[config.mk]
export PLATFORM = ihp-sg13g2
export DESIGN_NAME = alu
export DESIGN_NICKNAME = d
export VERILOG_FILES = /design/src/rtl/alu.sv
export SDC_FILE = /design/constraint.sdc
export NUM_CORES = 1
export LEC_CHECK = 0
export BUFFER_PORTS_ARGS = -buffer_cell sg13g2_buf_2
export CAP_MARGIN = 10
export CELL_PAD_IN_SITES_DETAIL_PLACEMENT = 1
export CELL_PAD_IN_SITES_GLOBAL_PLACEMENT = 1
export CORE_ASPECT_RATIO = 0.5
export CORE_UTILIZATION = 52
export DETAILED_ROUTE_END_ITERATION = 7
export PLACE_DENSITY = 0.95
export SLEW_MARGIN = 20
export SYNTH_ARGS = -nofsm -noshare
export SYNTH_HDL_FRONTEND = slang
export SYNTH_SLANG_ARGS = --single-unit
[constraint.sdc]
create_clock -name clk -period 6.7 [get_ports clk]
set_input_delay 1.34 -clock clk [delete_from_list [all_inputs] [get_ports clk]]
set_output_delay 1.34 -clock clk [all_outputs]
set_load 0.005 [all_outputs]
[src/rtl/alu.sv]
// 32-bit integer ALU for the single-cycle MIPS datapath: combinational RES/ZERO
// from A, B and op, plus a registered status stage with add/sub carry and overflow flags.
`timescale 1ns/1ps
module alu #(
    parameter int WIDTH = 32
) (
    input  logic             clk,
    input  logic             reset,
    input  logic [WIDTH-1:0] A,
    input  logic [WIDTH-1:0] B,
    input  logic [3:0]       op,
    output logic [WIDTH-1:0] RES,
    output logic             ZERO,
    output logic [WIDTH-1:0] RES_Q,
    output logic             ZERO_Q,
    output logic             CARRY_Q,
    output logic             OVF_Q
);

    logic             do_sub;
    logic [WIDTH-1:0] b_eff;
    logic [WIDTH:0]   sum_ext;
    logic [WIDTH-1:0] sum;
    logic             carry;
    logic             ovf;
    logic             slt;
    logic             sltu;
    logic             is_arith;
    logic [4:0]       shamt;

    // Both set-less-than codes share the adder in subtract mode.
    assign do_sub   = op[1] | op[3];
    assign b_eff    = do_sub ? ~B : B;
    assign sum_ext  = {1'b0, A} + {1'b0, b_eff} + {{WIDTH{1'b0}}, do_sub};
    assign sum      = sum_ext[WIDTH-1:0];
    assign carry    = sum_ext[WIDTH];
    assign ovf      = (A[WIDTH-1] == b_eff[WIDTH-1]) && (sum[WIDTH-1] != A[WIDTH-1]);
    assign slt      = sum[WIDTH-1] ^ ovf;
    assign sltu     = ~carry;
    assign is_arith = (op[3:2] == 2'b00);
    assign shamt    = A[4:0];

    always_comb begin
        // NOTE: RES gets a default before the case so no path can infer a latch;
        // combinational logic uses blocking assignments.
        RES = '0;
        case (op)
            4'b0000, 4'b0001,
            4'b0010, 4'b0011: RES = sum;
            4'b0100:          RES = A & B;
            4'b0101:          RES = A | B;
            4'b0110:          RES = A ^ B;
            4'b0111:          RES = ~(A | B);
            4'b1000, 4'b1001: RES = {{(WIDTH-1){1'b0}}, sltu};
            4'b1010, 4'b1011: RES = {{(WIDTH-1){1'b0}}, slt};
            4'b1100:          RES = B << shamt;
            4'b1101:          RES = B >> shamt;
            4'b1110:          RES = $signed(B) >>> shamt;
            default:          RES = '0;
        endcase
    end

    assign ZERO = (RES == '0);

    // NOTE: sequential state uses non-blocking assignments so every register
    // samples pre-edge values.
    always_ff @(posedge clk or posedge reset) begin
        if (reset) begin
            RES_Q   <= '0;
            ZERO_Q  <= 1'b0;
            CARRY_Q <= 1'b0;
            OVF_Q   <= 1'b0;
        end else begin
            RES_Q   <= RES;
            ZERO_Q  <= ZERO;
            CARRY_Q <= is_arith & carry;
            OVF_Q   <= is_arith & ovf;
        end
    end

endmodule

# After elaboration in Yosys (flattened, before gate mapping)
# Index checks and enable logic that the tools add are counted.
# W data, S select, Z words.
dict set report word_totals {
  ram_bits 0
  latchBits 0
  out_inout_bits 68
  romBits 0
  n_memories 0
  regBits 35
  in_bits 70
  word_cells 44
}
dict set report op_classes {
  div 0
  n_shift 3
  mul 0
  bitwise_logic 10
  order_cmp 0
  muxes 2
  n_reduce_logical 7
  eq_ne 16
  n_addsub 2
}
# op n
set op_table {}
lappend op_table {{$pmux W32 S10} 1}
lappend op_table {{$not A32 Y32} 2}
lappend op_table {{$add A32 B32 Y33} 1}
lappend op_table {{$add A33 B1 Y33} 1}
lappend op_table {{$and A32 B32 Y32} 1}
lappend op_table {{$logic_not A32 Y1} 1}
lappend op_table {{$mux W32} 1}
lappend op_table {{$or A32 B32 Y32} 1}
lappend op_table {{$shl A32 B5 Y32} 1}
lappend op_table {{$shr A32 B5 Y32} 1}
lappend op_table {{$sshr A32 B5 Y32} 1}
lappend op_table {{$xor A32 B32 Y32} 1}
lappend op_table {{$eq A4 B4 Y1 const B} 7}
lappend op_table {{$eq A4 B3 Y1 const B} 4}
lappend op_table {{$eq A4 B2 Y1 const B} 2}
lappend op_table {{$eq A4 B1 Y1 const B} 1}
lappend op_table {{$logic_not A4 Y1} 1}
lappend op_table {{$reduce_or A2 Y1} 2}
lappend op_table {{$reduce_or A4 Y1} 1}
lappend op_table {{$and A1 B1 Y1} 2}
lappend op_table {{$logic_not A2 Y1} 1}
lappend op_table {{$eq A1 B1 Y1} 1}
lappend op_table {{$logic_and A1 B1 Y1} 1}
lappend op_table {{$ne A1 B1 Y1} 1}
lappend op_table {{3 further kinds} 3}

# Longest topological paths before layout
dict set report logic_depth {
  word_depth 9
  mapped_depth 19
  mapped_depth_nobuf 12
}

# Worst setup path before layout
# No wires, ideal clock.
dict set report synth_path {
  kind {input port to output port}
  start {input A[1]}
  end {output ZERO}
  slack_ns 1.851
  t_required_ns 5.360
  cell_stages 14
  n_path_buf 5
  arrival_ns 3.509
  path_cell_list {buf_4 > buf_2 > buf_2 > buf_2 > buf_2 > mux4_1 > mux4_1 > a21oi_1 > o21ai_1 > nor4_1 > nand4_1 > nor4_1 > nand4_1 > nor3_2}
}
dict set report synth_via {
  elab_chain_cells 7
  elab_cells_between_ends 15
  cone_classes {2 x add/sub; 1 x eq/ne; 3 x shift; 1 x mux; 6 x bitwise; 2 x reduce/logical}
}
# item line_no
set synth_rtl {}
lappend synth_rtl {{start, declared} 9} ;# input logic [WIDTH-1:0] A,
lappend synth_rtl {{$add A32 B32 Y33} 34} ;# assign sum_ext = {1'b0, A} + {1'b0, b_eff} + {{WIDTH{1'b0}}, do_sub};
lappend synth_rtl {{$add A33 B1 Y33} 34}
lappend synth_rtl {{$ne A1 B1 Y1} 37} ;# assign ovf = (A[WIDTH-1] == b_eff[WIDTH-1]) && (sum[WIDTH-1] != A[WIDTH-1]);
lappend synth_rtl {{$logic_and A1 B1 Y1} 37}
lappend synth_rtl {{$xor A1 B1 Y1} 38} ;# assign slt = sum[WIDTH-1] ^ ovf;
lappend synth_rtl {{$pmux W32 S10 *} 47} ;# case (op)
lappend synth_rtl {{$logic_not A32 Y1 *} 63} ;# assign ZERO = (RES == '0);
lappend synth_rtl {{end, declared} 13} ;# output logic ZERO,
# Every way passes the cells marked *; elsewhere a longest branch is shown, timed or not.

# Worst setup path in the final report
dict set report layout_path {
  start {input A[2]}
  end {output ZERO}
}
# The elaborated chain is that of the path after synthesis.

==> summary.txt <==
Ranking of synthesized cells by area = mux4_1, dfrbpq_1, mux2_1, o21ai_1, buf_1
Routed WL per cell = 45.2 um
CTS max path bufs = 2
RSZ-0062 raised after global routing = false
Vias in the first global route = 14636
Fin Setup TNS = 0 ns
Hold path endpoint = CARRY_Q$_DFF_PP0_
Design area = 20800 um2
Hpwl dp = 61200 um
Critical Setup Path Class = in -> out
Pwr Density = 58.8 nW/um2
Worst path most repeated cell = buf_1
Area grow syn2layout = 5.05%
Max_cap viols = 0
Number of CTS-inserted buffers = 9
Total grt overflow = 0
Synth Area per Inst = 11.9 um2
WHS Path Cells = 3
Final WL = 80500 um
# IOs = 138
Layout cell share with drive strength beyond 1 = 8.93%
Tmin final = 6.51 ns
Startpoint types = primary input
Final setup fails = 0
Cell count after synthesis = 1656
Max VDD drop = 0.00108 V
Leakage = 909 nW
Core area = 37400 um2
Initial Utilization = 52.8%
N_diodes = 0
Placed cells = 1766
Largest net degree at the start of global routing = 9
H-Tree Depth = 3
Initial DRC Count = 2291
Syn Nets = 1726
Tap Cells = 0
Worst Path Required = 5.36 ns
Slew of the pin with the lowest slew margin = 0.709 ns
CTS tree = built
Final ANT Viol Nets = 0
First-pass GRT wire length = 119000 um
Sink Count = 35
YS warnings = 1
Max stage delay on crit path = 0.34 ns
Placed instance area = 20500 um2
Crit share post-route = 97.1%
Cts hold-fix bufs = 0
Post-CTS Setup Bufs = 0
Library cells used by synthesis = 35
Core Rows = 36
Crit Path Max Fanout = 8
Via density = 8.74
Max frequency = 154 MHz
Root Driver = buf_8
Fin util = 55.5%
Final Max Tran Viols = 0
Die width = 311 um
Buf/Inv on CP = 7
Worst min-delay path class = in -> reg
Cells along the critical path = buf_2 > inv_1 > buf_1 > buf_1 > buf_1 > buf_1 > mux2_1 > nand2_1 > o21ai_1 > a221oi_1 > o21ai_1 > nor3_1 > nand4_1 > or4_1 > nor4_1 > nand4_1 > nor3_2 > buf_2
Delay-heaviest family, CP = simple AND/OR/NAND/NOR gates
Initial antenna violation count = 0
Chip height = 173 um
Total track usage = 19.0%
Max-fanout violation count = 0
Pre-antenna DRT Iters = 5
Port Buf Inserts = 137
Layout Cells excl Fill = 1780
Hold Fails Final Rpt = 0
DIE AREA = 53700 um2
Layout filler cell count = 2886
Crit path DAT = 5.17 ns
Post-CTS Resized = 0
DRC = 0
Seq cells post-synth = 35
Synth area leader = mux4_1
Worst-path clk slew = 0.03 ns
Synthesized area = 19800 um2
Via count = 15563
Sequential area share after synthesis = 8.68%
Status = completed
Post-synth top flop = dfrbpq_1
Gpl congestion = 0.623
Slew HR = 71.7%
Final #Nets = 1847
Post-synth top area share = 11.4%
Worst Setup End Kind = primary output
Min-delay src = A[31]
Critical-path top delay cell = nor4_1
## metal layers
layer	up-vias	global-route usage, %	routed length [um]
Metal5	-	1.07	1890
Metal4	161	5.79	15100
Metal3	2029	26.6	31800
Metal2	7143	45.0	31700
Metal1	6230	-	-
## cell usage after synthesis (56+ instances only)
library cell and instances:
nand2_1 112, xnor2_1 69, nor3_1 60, nor2_1 122, mux4_1 59, a221oi_1 57, o21ai_1 174, mux2_1 89
a21oi_1 125, nand3_1 56, a22oi_1 56, buf_1 186
## layout by cell type, fill, tap and decap left out, types with 11 or more instances in the layout
cell type / count
xor2_1: 42
a21o_1: 42
mux2_1: 89
o21ai_1: 174
nor2_1: 122
nand2_1: 112
xnor2_1: 69
buf_1: 214
or3_1: 18
inv_1: 46
nand4_1: 28
mux4_1: 59
nand3_1: 56
nor3_1: 60
nor4_1: 17
a221oi_1: 57
nand3b_1: 11
buf_2: 143
and2_1: 46
a22oi_1: 56
nand2b_1: 48
dfrbpq_1: 35
or2_1: 25
and3_1: 15
nor2b_1: 37
a21oi_1: 125
## kinds of logic (layout without fill, tap and decap cells)
group	after synthesis	count (layout)	synth area share (%)
flip-flops	35	35	8.68
AND/OR/NAND/NOR	619	619	28.2
AO/OA/AOI/OAI	454	454	23.7
XOR/XNOR	111	111	8.15
buffers and inverters	289	413	11.8
multiplexers	148	148	19.5
## cell type report
| type | instances | area [um2] | area share, % |
|---|---|---|---|
| sequential | 35 | 1710 | 8.26 |
| clock buffer | 9 | 212 | 1.02 |
| clock inverter | 5 | 27.2 | 0.131 |
| timing repair buffer | 357 | 2850 | 13.7 |
| multi-input combinational | 1332 | 15700 | 75.7 |
| inverter | 42 | 230 | 1.11 |
## registers in the layout, indices dropped and copies added, names as in the netlist
name / cells
OVF_Q: 1
CARRY_Q: 1
RES_Q: 32
ZERO_Q: 1
## worst max-delay path by stage
stage                from   end  slack (ns)  depth (start not counted)
detailed placement  op[3]  ZERO        0.60                         21
global placement     A[1]  ZERO        0.69                         17
CTS                  A[1]  ZERO        0.41                         17
floorplan            A[1]  ZERO        1.85                         14
finish               A[2]  ZERO        0.19                         18
global route        op[3]  ZERO        0.15                         21
## report_power, final
part,switching [mW],internal (mW)
sequential,0.00550,0.323
clock,0.0834,0.101
combinational,0.441,0.266
## stage by stage
stage	setup slack [ns]	power [mW]	hold slack [ns]
after detailed placement	0.598	0.987	1.56
after CTS	0.410	1.19	1.37
after floorplan	1.85	0.771	1.50
after global placement	0.691	0.938	1.55
final	0.194	1.22	1.39
after global routing	0.148	1.27	1.38
## tightest hold or removal path: stages
cell and delay (ns):
buf_2 0.08, o21ai_1 0.05, a21oi_1 0.07
(Power assumes the default switching activity.)
